==> config.mk <==
export PLATFORM = asap7
export DESIGN_NAME = cpu_phase_sequencer
export DESIGN_NICKNAME = d
export VERILOG_FILES = /design/src/rtl/cpu_ctrl_pkg.sv /design/src/rtl/tick_timeout_counter.sv /design/src/rtl/cpu_phase_sequencer.sv
export SDC_FILE = /design/constraint.sdc
export NUM_CORES = 1
export LEC_CHECK = 0
export ABC_AREA = 0
export BUFFER_PORTS_ARGS = -buffer_cell BUFx2_ASAP7_75t_R
export CAP_MARGIN = 40
export CORE_MARGIN = 3
export CORE_UTILIZATION = 45
export CORNER = BC
export CTS_BUF_LIST = BUFx4_ASAP7_75t_R BUFx8_ASAP7_75t_R
export CTS_CLUSTER_DIAMETER = 30
export DETAILED_ROUTE_END_ITERATION = 8
export GPL_ROUTABILITY_DRIVEN = 0
export PLACE_DENSITY = 0.73
export SLEW_MARGIN = 20
export SYNTH_ARGS = -nofsm -noshare
export SYNTH_HDL_FRONTEND = slang
export SYNTH_SLANG_ARGS = --single-unit
export TNS_END_PERCENT = 10
==> constraint.sdc <==
# times in ps, capacitances in fF
create_clock -name clk -period 230 [get_ports clk]
set_input_delay 34.5 -clock clk [delete_from_list [all_inputs] [get_ports clk]]
set_output_delay 34.5 -clock clk [all_outputs]
set_load 2 [all_outputs]
==> src/rtl/cpu_ctrl_pkg.sv <==
// Shared encodings for the RV32I multicycle control path.
package cpu_ctrl_pkg;

  localparam int SEQ_STATE_W = 3;

  typedef enum logic [SEQ_STATE_W-1:0] {
    ST_HALT      = 3'd0,
    ST_FETCH     = 3'd1,
    ST_DECODE    = 3'd2,
    ST_EXECUTE   = 3'd3,
    ST_MEMORY    = 3'd4,
    ST_WRITEBACK = 3'd5,
    ST_FAULT     = 3'd6
  } seq_state_t;

endpackage

==> src/rtl/tick_timeout_counter.sv <==
// Saturating 8-bit tick counter for the memory-wait watchdog.
// last flags one tick left before LIMIT; expired flags LIMIT reached.
module tick_timeout_counter #(
  parameter int LIMIT = 16
) (
  input  logic clk,
  input  logic reset_n,
  input  logic clear,
  input  logic inc,
  output logic last,
  output logic expired
);

  localparam logic [7:0] LIMIT_C = 8'(LIMIT);
  localparam logic [7:0] LAST_C  = 8'(LIMIT - 1);

  logic [7:0] count;

  always_ff @(posedge clk or negedge reset_n) begin
    if (!reset_n) begin
      count <= 8'd0;
    end else if (clear) begin
      count <= 8'd0;
    end else if (inc && (count != 8'hFF)) begin
      count <= count + 8'd1;
    end
  end

  assign last    = (count == LAST_C);
  assign expired = (count == LIMIT_C);

endmodule

==> src/rtl/cpu_phase_sequencer.sv <==
// Multicycle FETCH/DECODE/EXECUTE/MEMORY/WRITEBACK sequencer with debug halt/step,
// memory-wait watchdog and retired-instruction counter; enables are one clk wide.
module cpu_phase_sequencer
  import cpu_ctrl_pkg::*;
#(
  parameter int MEM_TIMEOUT   = 16,
  parameter int CNT_WIDTH     = 32,
  parameter bit START_RUNNING = 1'b0
) (
  input  logic                   clk,
  input  logic                   reset_n,
  input  logic                   tick,
  input  logic                   tick_n,
  input  logic                   run,
  input  logic                   step_req,
  input  logic                   halt_req,
  input  logic                   clear_fault,
  input  logic                   is_mem_op,
  input  logic                   mem_ready,
  output logic                   fetch_en,
  output logic                   decode_en,
  output logic                   exec_en,
  output logic                   mem_en,
  output logic                   wb_en,
  output logic                   pc_en,
  output logic                   mem_req,
  output logic [SEQ_STATE_W-1:0] state_o,
  output logic                   halted,
  output logic                   fault,
  output logic                   retire,
  output logic [CNT_WIDTH-1:0]   instret
);

  localparam seq_state_t RESET_STATE = START_RUNNING ? ST_FETCH : ST_HALT;

  seq_state_t state;
  logic       step_flag;
  logic       mem_flag;
  logic       tmo_clear;
  logic       tmo_inc;
  logic       tmo_last;
  logic       tmo_expired;

  // Count only missed-ready ticks while in MEMORY; anything else restarts the budget.
  assign tmo_inc   = (state == ST_MEMORY) && tick && !mem_ready;
  assign tmo_clear = (state != ST_MEMORY) || (tick && mem_ready);

  tick_timeout_counter #(
    .LIMIT (MEM_TIMEOUT)
  ) u_mem_watchdog (
    .clk     (clk),
    .reset_n (reset_n),
    .clear   (tmo_clear),
    .inc     (tmo_inc),
    .last    (tmo_last),
    .expired (tmo_expired)
  );

  always_ff @(posedge clk or negedge reset_n) begin
    if (!reset_n) begin
      state     <= RESET_STATE;
      step_flag <= 1'b0;
      mem_flag  <= 1'b0;
      instret   <= '0;
    end else begin
      case (state)
        // Debug exits are sampled every clk so a one-clk request is never lost.
        ST_HALT: begin
          if (!halt_req && (run || step_req)) begin
            state     <= ST_FETCH;
            step_flag <= !run;
          end
        end
        ST_FETCH: begin
          if (tick) state <= ST_DECODE;
        end
        ST_DECODE: begin
          if (tick) begin
            mem_flag <= is_mem_op;
            state    <= ST_EXECUTE;
          end
        end
        ST_EXECUTE: begin
          if (tick) state <= mem_flag ? ST_MEMORY : ST_WRITEBACK;
        end
        ST_MEMORY: begin
          if (tick) begin
            if (mem_ready) begin
              state <= ST_WRITEBACK;
            end else if (tmo_last || tmo_expired) begin
              state <= ST_FAULT;
            end
          end
        end
        ST_WRITEBACK: begin
          if (tick) begin
            instret   <= instret + CNT_WIDTH'(1);
            step_flag <= 1'b0;
            state     <= (halt_req || step_flag) ? ST_HALT : ST_FETCH;
          end
        end
        ST_FAULT: begin
          if (clear_fault) state <= ST_HALT;
        end
        default: state <= ST_FAULT;
      endcase
    end
  end

  // Gated by reset_n so a running reset state can never leak a partial enable.
  always_comb begin
    fetch_en  = 1'b0;
    decode_en = 1'b0;
    exec_en   = 1'b0;
    mem_en    = 1'b0;
    wb_en     = 1'b0;
    pc_en     = 1'b0;
    mem_req   = 1'b0;
    retire    = 1'b0;
    if (reset_n) begin
      case (state)
        ST_FETCH:   fetch_en  = tick;
        ST_DECODE:  decode_en = tick;
        ST_EXECUTE: exec_en   = tick;
        ST_MEMORY: begin
          mem_req = 1'b1;
          mem_en  = tick && mem_ready;
        end
        ST_WRITEBACK: begin
          wb_en  = tick_n;
          pc_en  = tick;
          retire = tick;
        end
        default: ;
      endcase
    end
  end

  assign state_o = state;
  assign halted  = (state == ST_HALT);
  assign fault   = (state == ST_FAULT);

endmodule

## After elaboration in Yosys (flattened, before gate mapping)

Cells that the tools add are included.

| word-level totals | value |
|---|---|
| flip-flop bits (word level) | 45 |
| word-level logic and storage cells | 75 |

| cells by class | value |
|---|---|
| add/sub/neg operators | 2 |
| equal/unequal tests | 18 |
| mux-type cells | 31 |
| reductions and logical operators | 19 |

Operators by type and width:

| cell | number |
|---|---|
| 32-bit by 1-bit adder with 32-bit output (second input constant) | 1 |
| 3-bit two-way mux | 9 |
| 3-bit case mux with 7 select lines | 1 |
| 1-bit two-way mux | 18 |
| 8-bit two-way mux | 2 |
| 2-bit inequality test (second input constant) | 6 |
| 3-bit equality test (second input constant) | 3 |
| 8-bit by 1-bit adder with 8-bit output (second input constant) | 1 |
| 8-bit by 4-bit equality test with 1-bit output (second input constant) | 1 |
| 8-bit by 5-bit equality test with 1-bit output (second input constant) | 1 |
| 8-bit inequality test (second input constant) | 1 |
| 8-bit AND reduction | 1 |
| 3-bit by 2-bit equality test with 1-bit output (second input constant) | 2 |
| 1-bit logical AND | 5 |
| 1-bit logical OR | 4 |
| 2-bit AND reduction | 2 |
| 2-bit nonzero test | 2 |
| 3-bit by 1-bit equality test with 1-bit output (second input constant) | 1 |
| 1-bit logical NOT | 3 |
| 3-bit logical NOT | 1 |
| 3-bit by 2-bit inequality test with 1-bit output (second input constant) | 1 |
| 3-bit inequality test (second input constant) | 1 |
| 3-bit AND reduction | 1 |
| 2-bit by 1-bit inequality test with 1-bit output (second input constant) | 1 |
| 1-bit case mux with 2 select lines | 1 |

## Logic depth before layout (Yosys ltp)

Gate-level depths: netlist of the first run.

| logic depth | value |
|---|---|
| depth after elaboration | 6 |
| gate-level depth with buffers | 8 |
| depth with buffers taken out | 6 |

## Modules after synthesis

From an unflattened synthesis of the first run, not the netlist that was laid out.

| unflattened totals | value |
|---|---|
| cell total of the unflattened synthesis | 261 |
| area, all modules | 37.383 um^2 |

By module, submodules not included:

| module | times used | cells each | area each (um^2) |
|---|---|---|---|
| cpu_phase_sequencer | 1 | 212 | 30.662 |
| tick_timeout_counter | 1 | 49 | 6.721 |

## Worst setup path before layout of the first run

OpenSTA, ideal clock, no wires.

| path | value |
|---|---|
| path type | register -> register |
| start point | register state[0] (netlist: state_o[0]) |
| end point | register instret[29] |
| library setup time | 14.7 ps |
| data arrival time | 237.7 ps |
| required time | 215.3 ps |
| setup slack | -22.4 ps |
| stages on the path, launching flop included | 8 |
| path buffers | 1 |
| clock period less this slack | 252.4 ps |
| cells stage by stage | DFFASRHQNx1 > BUFx6f > OR2x2 > OR4x2 > OR5x1 > OR5x1 > OR3x1 > XNOR2x2 |

| on the way | value |
|---|---|
| word-level cells in the longest chain between the ends | 2 |

Ends and longest elaborated chain:

| what | RTL line | text |
|---|---|---|
| start, declared | cpu_phase_sequencer.sv:36 | `seq_state_t state;` |
| start signal, assigned | cpu_phase_sequencer.sv:84 | `if (tick) state <= mem_flag ? ST_MEMORY : ST_WRITEBACK;` |
| start signal, assigned | cpu_phase_sequencer.sv:99 | `state <= (halt_req \|\| step_flag) ? ST_HALT : ST_FETCH;` |
| 3-bit equality test | cpu_phase_sequencer.sv:66 | `case (state)` |
| 2-bit AND reduction (no source line) | -- |  |
| end signal, assigned | cpu_phase_sequencer.sv:97 | `instret <= instret + CNT_WIDTH'(1);` |
| end, declared | cpu_phase_sequencer.sv:31 | `output logic [CNT_WIDTH-1:0] instret` |

No other way between the ends.
A chain may end at the register's enable or synchronous reset.

## Worst setup path in the final report of the first run

| path | value |
|---|---|
| start point | register state[2] (netlist: state_o[2]) |
| end point | register instret[29] |

The elaborated chain is that of the path after synthesis.

==> impl_metrics.csv, run 1 <==
group,metric,value,unit
yosys,synthSimpleGateAreaFrac,0.2622,
timing,drv_slew,0,
yosys,synthCells,244,
placement,dpl.hpwl,638.2,um
timing,clock.fmax,4186,MHz
clocking,root_buffer,"BUFx4",
timing,finalSetupTns,-37.74,ps
cells_and_area,layout.cells.non_filler,436,
yosys,yosysSeqAreaShare,0.4712,
yosys,synth_comb_area_leader,"simple AND/OR/NAND/NOR gates",
cells_and_area,area_growth,29.20,%
floorplan,dieArea,224.1,sq um
clocking,numClockSinks,45,
yosys,synthTopCellsByArea,"DFFASRHQNx1, XNOR2x2, INVx1",
timing,skew,3.407,ps
clocking,clk_latency,43,ps
grt,grt_first_pass_wirelength,1.264,mm
flow_run,max_cap_viol_count,0,
routing,antenna_left,0,
grt,grt_overflow,0,
floorplan,fp.dieW,14.97,um
clocking,numCtsBuffers,5,
grt,grtUsageTotal,0.04251,
critical_path,crit_path_start_kind,"flop",
placement,placed_cells,423,
yosys,synth_compound_area_frac,0.05276,
floorplan,die_y,14.97,um
clocking,clkTransAtPathRegs,19,ps
power,power_density,20510,mW/mm^2
routing,drt_wl_total,793,um
grt,grt_pass1_vias,2497,
routing,num_vias,2632,
placement,numPortBuffers,54,
critical_path,reg2reg_from,"state_o[2]$_DFFE_PN0P_",
yosys,synth_seq_cells,45,
floorplan,start_util,0.4703,
routing,first_pass_iters,4,
clocking,tritoncts,"built",
timing,fin_ws,-8.915,ps
critical_path,critical_path_required,259,ps
cells_and_area,stdcell_area,46.77,sq um
clocking,htreeDepth,2,
yosys,ys_top_cells_by_count,"DFFASRHQNx1, INVx1, XNOR2x2",
power,power.leakage,24.75,nW
timing,fin_crit,238.9,ps
cells_and_area,layout-drive-gt1-share,0.3898,
yosys,syn_avg_cell_area,0.1484,sq um
timing,relSlewSlack,0.6337,
timing,post-route-period-util,1.039,
yosys,ys_types,28,
timing,setup-violations-final,9,
yosys,netlist.area_leader.share,0.4712,
timing,final-hold-violation-count,0,
timing,tightest_slew,117.2,ps
yosys,synthXorXnorAreaFrac,0.1478,
routing,drc,0,
timing,rsz0062_at_grt,"true",
critical_path,startpoint,"state_o[2]$_DFFE_PN0P_",
yosys,synthArstFlopShare,1.000,
critical_path,worstSetupPathType,"flop to flop",
routing,wire_per_inst,1.819,um
critical_path,endpoint_kind,"flop",
cells_and_area,multi_input_area,16.78,sq um
grt,grt_start_max_net_pins,44,
placement,pre_cts_slack,-9.841,ps
routing,via_per_inst,6.037,
cells_and_area,nNetsFinal,381,
clocking,clock_path_buffers,2,
critical_path,cp.arrival,268,ps
yosys,synth-adder-area-share,0,
floorplan,io_pins,55,
floorplan,fp-row-count,32,
yosys,yosys.area.top_type,"DFFASRHQNx1",
power,power,0.9593,mW
yosys,synth_flop_cell,"DFFASRHQNx1",
cells_and_area,n_antenna_cell,0,
power,ir_drop,5.491,mV
yosys,synth_area,36.20,sq um
critical_path,path_max_fanout,4,
placement,placed_cell_area,45.36,sq um
yosys,synth_warnings,1,
outcome,violations,"setup timing",
cells_and_area,final.fill_count,413,
outcome,status,"finished, violations left",
routing,first_iter_violations,76,
floorplan,core_area,76.98,sq um
yosys,synth.most_common_cell,"DFFASRHQNx1",
min_path,hold_class,"input port to asynchronous set/reset pin",
cells_and_area,ff_latch_area,17.06,sq um
## power breakdown
group	internal [mW]	leakage (nW)	switching, mW	total [mW]
registers	0.303	5.19	0.0372	0.341
logic	0.212	18.9	0.227	0.439
clock network	0.0843	0.658	0.0951	0.179
total	0.600	24.7	0.359	0.959
## final timing paths
kind	endpoint	slack (ps)	cells past startpoint
max reg2reg	instret[29]$_DFFE_PN0P_	-9	6
max	instret[29]$_DFFE_PN0P_	-9	6
min in group clk	mem_flag$_DFFE_PN0P_	5	2
min reg2reg	instret[31]$_DFFE_PN0P_	43	2
max in group asynchronous	instret[3]$_DFFE_PN0P_	174	2
min	step_flag$_DFFE_PN0P_	4	2
## flip-flops by register name (all words and copies together), names as in the netlist
name	cells
state_o	3
u_mem_watchdog.count	8
mem_flag	1
step_flag	1
instret	32
## per-stage QoR
step,utilization,hold slack [ps]
2_1_floorplan,-,17.60
3_3_place_gp,0.5892,40.25
3_5_place_dp,0.5892,40.21
4_1_cts,0.6063,3.558
5_1_grt,0.6076,2.808
6_report,0.6076,3.776
## placed cells by master, fill, tap and decap left out, types with 6 or more instances in the layout
cell type	n
AO21x1	7
NOR2x1	11
AND2x2	10
OR5x1	8
INVx1	38
OR2x2	8
OR3x1	18
BUFx4	6
OR4x1	16
TIEHIx1	45
BUFx3	25
NAND2x1	9
BUFx2	55
AND3x1	12
DFFASRHQNx1	45
XNOR2x2	27
## cell families (layout without fill, tap and decap cells)
logic type	count (synthesis)	count (layout)
buffers and inverters	46	130
flip-flops	45	45
AO/OA/AOI/OAI	18	18
AND/OR/NAND/NOR	101	101
XOR/XNOR	33	33
other	1	45
## final cells by class
type / count / share of cell area
clock buffers: 7 / 0.01683
inverters: 40 / 0.03803
tie cells: 45 / 0.04208
clock inverters: 1 / 0.001559
flip-flops and latches: 45 / 0.3647
repair buffers: 82 / 0.1381
well taps: 64 / 0.03990
multi-input cells: 152 / 0.3588
## timing repair
action | CTS | global route
endpoints found under the hold margin | 2 | 0
resized for setup | 2 | 4
pin swaps | 8 | 8
hold buffers | 1 | 0
setup buffers | 4 | 0
endpoints found under the setup margin | 11 | 20
## worst max-delay path: stages, from the launching register on
cell,delay (ps)
DFFASRHQNx1,46
OR2x2,19
OR4x2,32
OR5x1,42
OR5x1,42
OR3x1,24
XNOR2x2,21
## per-layer routing
layer  vias up  wire (um)  part of all wire  global-route usage
M7           -          0                 0                   0
M6           0          0                 0                   0
M5           0         28             0.035            0.009675
M4          36        102              0.13             0.02840
M3         158        377              0.48             0.08571
M2        1425        285              0.36             0.08317
M1        1013          -                 -                   -
(Power assumes the default switching activity.)
==> inputs of run 2 (changes only) <==
--- a/config.mk
+++ b/config.mk
@@ -15,7 +15,9 @@
 export CTS_CLUSTER_DIAMETER = 30
 export DETAILED_ROUTE_END_ITERATION = 8
 export GPL_ROUTABILITY_DRIVEN = 0
+export HOLD_SLACK_MARGIN = 8.0
 export PLACE_DENSITY = 0.73
+export REMOVE_ABC_BUFFERS = 1
 export SLEW_MARGIN = 20
 export SYNTH_ARGS = -nofsm -noshare
 export SYNTH_HDL_FRONTEND = slang
==> run 2 against run 1 <==
The flow still finishes with violations (setup timing). Utilization rose by 0.34 points. Fmax increased by 0.21%. Non-clock buffer count is 2 higher. Flip-flop and latch count unchanged. Global-route usage increased by 0.099 points. Combinational power grew 2%. Critical endpoint unchanged. Via count increased by 1.6%. Clock power down 5%. Largest cell class unchanged. Die area stayed put. Sequential share of layout area shrank 0.20 points.
==> impl_metrics.csv, run 2 (synthesis results as in run 1) <==
group,metric,value,unit
timing,relSlewSlack,0.6968,
timing,final-hold-violation-count,0,
floorplan,dieArea,224.1,sq um
critical_path,cp.arrival,269,ps
clocking,clock_path_buffers,2,
clocking,numCtsBuffers,5,
cells_and_area,final.fill_count,424,
timing,fin_ws,-8.414,ps
placement,numPortBuffers,54,
power,power.leakage,24.89,nW
cells_and_area,n_antenna_cell,0,
grt,grtUsageTotal,0.04349,
floorplan,core_area,76.98,sq um
grt,grt_overflow,0,
power,pwr-share-seq,0.356,
critical_path,crit_path_start_kind,"flop",
power,switchingPower,0.3684,mW
power,comb_power_share,0.467,
routing,drc,0,
grt,grt_pass1_vias,2565,
timing,tightest_slew,97.01,ps
clocking,numClockSinks,45,
flow_run,max_cap_viol_count,0,
cells_and_area,largest_register,"instret",
power,ir_drop,5.665,mV
placement,dpl.hpwl,653,um
floorplan,fp.dieW,14.97,um
timing,fin_crit,238.4,ps
grt,grt_start_max_net_pins,41,
timing,skew,2.906,ps
critical_path,critical_path_required,261,ps
cells_and_area,nNetsFinal,383,
power,p_clk_frac,0.178,
clocking,clkTransAtPathRegs,19,ps
power,power.share.switching,0.3848,
clocking,htreeDepth,2,
critical_path,endpoint_kind,"flop",
routing,first_pass_iters,3,
clocking,clk_latency,44,ps
timing,hold_ws,10.69,ps
timing,post-route-period-util,1.037,
clocking,root_buffer,"BUFx4",
cells_and_area,area_growth,29.92,%
power,internal_power,0.5888,mW
routing,antenna_left,0,
timing,drv_slew,0,
floorplan,fp-row-count,32,
routing,first_iter_violations,65,
cells_and_area,ff_latch_area,17.06,sq um
outcome,violations,"setup timing",
cells_and_area,layout-drive-gt1-share,0.3957,
grt,grt_first_pass_wirelength,1.293,mm
timing,rsz0062_at_grt,"true",
critical_path,path_max_fanout,4,
clocking,tritoncts,"built",
floorplan,io_pins,55,
routing,wire_per_inst,1.845,um
outcome,status,"finished, violations left",
floorplan,die_y,14.97,um
min_path,hold_class,"input port to flop",
timing,setup-violations-final,9,
cells_and_area,largest_register_ffs,32,
floorplan,start_util,0.4703,
routing,drt_wl_total,808,um
critical_path,worstSetupPathType,"flop to flop",
cells_and_area,multi_input_area,16.90,sq um
timing,clock.fmax,4194,MHz
power,power_density,20350,mW/mm^2
power,power,0.9572,mW
cells_and_area,mostFrequentLayoutCells,"BUFx2, DFFASRHQNx1, TIEHIx1",
routing,via_per_inst,6.107,
cells_and_area,final_common_cell,"BUFx2",
routing,num_vias,2675,
-- run 2: layout make-up --
class	count	share of cell area
sequential	45	0.3627
multi-input combinational	152	0.3593
timing repair buffer	84	0.1414
tie	45	0.04185
tap	64	0.03968
inverter	40	0.03844
clock buffer	6	0.01302
clock inverter	2	0.003720
-- run 2: routing by layer --
layer	vias up	global-route usage	wire, um
M4	25	0.02840	109
M6	0	0	0
M3	149	0.08584	386
M5	0	0.009499	22
M2	1484	0.08818	290
M1	1017	-	-
M7	-	0	0
-- run 2: final timing paths --
kind | start | to | slack (ps) | cells after the start
setup / recovery | state_o[2]$_DFFE_PN0P_ | instret[29]$_DFFE_PN0P_ | -8 | 6
hold / removal | halt_req | step_flag$_DFFE_PN0P_ | 11 | 3
setup reg to reg | state_o[2]$_DFFE_PN0P_ | instret[29]$_DFFE_PN0P_ | -8 | 6
hold reg to reg | instret[31]$_DFFE_PN0P_ | instret[31]$_DFFE_PN0P_ | 43 | 2
max in group asynchronous | reset_n | instret[9]$_DFFE_PN0P_ | 169 | 3
min in group asynchronous | reset_n | step_flag$_DFFE_PN0P_ | 18 | 3
-- run 2: timing repair --
action / 4_1_cts / 5_1_grt
hold buffers: 3 / 0
endpoints found under the hold margin: 6 / 0
pin swaps: 14 / 5
gates resized for setup: 3 / 7
setup buffers: 1 / 1
setup endpoints to repair: 12 / 19
-- run 2: stage by stage --
stage          worst slack, ps  area, sq um  cells  utilization  TNS [ps]
6_report                -8.414        47.04    438       0.6110    -37.91
3_5_place_dp            -7.994        45.53    425       0.5915    -35.18
4_1_cts                 -7.135        46.74    437       0.6072    -38.32
5_1_grt                 -12.18        47.04    438       0.6110    -96.83
3_3_place_gp            -4.984        45.53    425       0.5915    -17.15
2_1_floorplan           -72.66        37.54    282            -     -1112
-- run 2: critical path, stage by stage, from the launching register on --
cell         delay (ps)
DFFASRHQNx1          47
OR2x2                19
OR4x2                30
OR5x1                42
OR5x1                43
OR3x1                24
XNOR2x2              21
-- run 2: power by group through the flow --
stage	sequential (mW)	combinational, mW	clock [mW]
after floorplan	0.373	0.272	0
after global placement	0.346	0.438	0
after detailed placement	0.348	0.439	0
after CTS	0.341	0.444	0.171
after global routing	0.344	0.470	0.179
final	0.341	0.447	0.170
==> inputs of run 3 (changes only) <==
--- a/config.mk
+++ b/config.mk
@@ -16,9 +16,7 @@
 export DETAILED_ROUTE_END_ITERATION = 8
 export GPL_ROUTABILITY_DRIVEN = 0
 export HOLD_SLACK_MARGIN = 8.0
-export PLACE_DENSITY = 0.73
-export REMOVE_ABC_BUFFERS = 1
-export SLEW_MARGIN = 20
+export PLACE_DENSITY = 0.7
 export SYNTH_ARGS = -nofsm -noshare
 export SYNTH_HDL_FRONTEND = slang
 export SYNTH_SLANG_ARGS = --single-unit
==> constraint.sdc (replaced) <==
# times in ps, capacitances in fF
create_clock -name clk -period 280 [get_ports clk]
set_input_delay 42 -clock clk [delete_from_list [all_inputs] [get_ports clk]]
set_output_delay 42 -clock clk [all_outputs]
set_load 2 [all_outputs]
==> run 3 against run 2 <==
The run now ends clean. Worst hold slack better by 1.1 ps. Worst setup slack better by 31 ps. Largest cell class unchanged. Global-route usage down 0.24 points. Critical path depth up 1. Highest routed layer unchanged. Clock skew about the same. Clock power down 15%. Clock-buffer cell count up 1. Utilization down 2.7 points. Die area unchanged.
==> impl_metrics.csv, run 3 (synthesis results as in run 1) <==
group,metric,value,unit
critical_path,crit_path_start_kind,"flop",
clocking,clkTransAtPathRegs,18,ps
timing,final-hold-violation-count,0,
routing,first_iter_violations,67,
cells_and_area,n_antenna_cell,0,
flow_run,max_cap_viol_count,0,
clocking,post_cts_resized,0,
floorplan,fp.dieW,14.97,um
timing,skew,2.911,ps
placement,numPortBuffers,54,
timing,finalSetupTns,0,ps
critical_path,cp.arrival,287,ps
power,power.leakage,22.21,nW
routing,num_vias,2558,
timing,fin_crit,257.0,ps
clocking,tritoncts,"built",
timing,clock.fmax,3891,MHz
power,internal_power,0.4802,mW
cells_and_area,multi_input_area,16.75,sq um
timing,fin_ws,22.99,ps
floorplan,start_util,0.4703,
cells_and_area,area_growth,24.21,%
cells_and_area,mostFrequentLayoutCells,"BUFx2, DFFASRHQNx1, TIEHIx1",
power,power_density,17110,mW/mm^2
power,comb_power_share,0.443,
floorplan,fp-row-count,32,
grt,grtUsageTotal,0.04107,
timing,rsz0062_at_grt,"false",
floorplan,core_area,76.98,sq um
clocking,numClockSinks,45,
timing,setup-violations-final,0,
floorplan,die_y,14.97,um
placement,pre_cts_slack,25.69,ps
routing,via_per_inst,6.134,
clocking,postCtsSetupBuffers,0,
power,switchingPower,0.2889,mW
cells_and_area,layout.cells.non_filler,417,
critical_path,critical_path_required,310,ps
clocking,hold_buffers,2,
cells_and_area,nNetsFinal,362,
power,p_clk_frac,0.188,
grt,grt_pass1_vias,2333,
critical_path,endpoint_kind,"flop",
placement,placed_cell_area,43.96,sq um
cells_and_area,ff_latch_area,17.06,sq um
timing,relSlewSlack,0.6197,
cells_and_area,stdcell_area,44.96,sq um
grt,grt_first_pass_wirelength,1.208,mm
placement,dpl.hpwl,615.4,um
floorplan,dieArea,224.1,sq um
min_path,hold_class,"input port to flop",
routing,first_pass_iters,2,
routing,antenna_left,0,
cells_and_area,largest_register,"instret",
routing,wire_per_inst,1.856,um
clocking,root_buffer,"BUFx4",
routing,drc,0,
critical_path,worstSetupPathType,"flop to flop",
routing,wl_m4,110,um
routing,drt_wl_total,774,um
floorplan,io_pins,55,
cells_and_area,final.fill_count,431,
timing,drv_slew,0,
timing,tightest_slew,121.7,ps
grt,grt_overflow,0,
grt,grt_start_max_net_pins,44,
clocking,numCtsBuffers,5,
power,ir_drop,4.831,mV
cells_and_area,largest_register_ffs,32,
clocking,htreeDepth,2,
clocking,clk_latency,43,ps
routing,routed-wl-m3,369,um
power,pwr-share-seq,0.368,
routing,wl_m2,264,um
cells_and_area,layout-drive-gt1-share,0.3484,
timing,post-route-period-util,0.9179,
power,power.share.switching,0.3757,
placement,placed_cells,407,
critical_path,path_max_fanout,9,
clocking,clock_path_buffers,2,
cells_and_area,final_common_cell,"BUFx2",
outcome,status,"finished clean",
==> run 3: changes by cell type in the layout (fill, tap and decap cells not counted), moves of 2 or more <==
cell,before,now
AND3x1,11,13
BUFx3,26,7
BUFx6f,2,0
INVx4,3,0
==> run 3: critical path: stages (launching register included) <==
cell	delay, ps
DFFASRHQNx1	49
OR2x2	20
OR4x2	40
OR5x1	43
BUFx3	24
OR4x1	33
NOR2x1	10
XNOR2x2	22
==> run 3: area by class of cell <==
cell class | count | area share
repair buffers | 63 | 0.1044
inverters | 40 | 0.03923
multi-input cells | 152 | 0.3726
tie cells | 45 | 0.04377
clock inverters | 1 | 0.001621
well taps | 64 | 0.04150
flip-flops and latches | 45 | 0.3794
clock buffers | 7 | 0.01751
==> run 3: per-layer routing <==
layer | vias up | share of wire | GRT usage
M6 | 0 | 0 | 0
M3 | 156 | 0.48 | 0.07980
M4 | 33 | 0.14 | 0.02927
M2 | 1392 | 0.34 | 0.08042
M5 | 0 | 0.037 | 0.01143
M1 | 977 | - | -
M7 | - | 0 | 0
==> run 3: final timing paths <==
path	from	endpoint	slack, ps	cells past startpoint
hold / removal	is_mem_op	mem_flag$_DFFE_PN0P_	12	2
max in group asynchronous	reset_n	instret[2]$_DFFE_PN0P_	205	3
setup / recovery	instret[0]$_DFFE_PN0P_	instret[11]$_DFFE_PN0P_	23	7
min in group asynchronous	reset_n	step_flag$_DFFE_PN0P_	24	3
setup reg to reg	instret[0]$_DFFE_PN0P_	instret[11]$_DFFE_PN0P_	23	7
hold reg to reg	instret[31]$_DFFE_PN0P_	instret[31]$_DFFE_PN0P_	43	2
==> run 3: through the flow <==
step | utilization | power, mW | hold slack, ps
2_1_floorplan | - | 0.5439 | 25.10
3_3_place_gp | 0.5710 | 0.6304 | 43.41
3_5_place_dp | 0.5710 | 0.6315 | 44.11
4_1_cts | 0.5841 | 0.7763 | 10.96
5_1_grt | 0.5841 | 0.8010 | 10.40
6_report | 0.5841 | 0.7691 | 11.83
==> run 3: power groups by stage <==
stage,clock (mW),combinational [mW],sequential [mW]
after global routing,0.155,0.360,0.286
final,0.145,0.341,0.283
after floorplan,0,0.258,0.285
after CTS,0.148,0.345,0.283
after detailed placement,0,0.343,0.289
after global placement,0,0.342,0.288
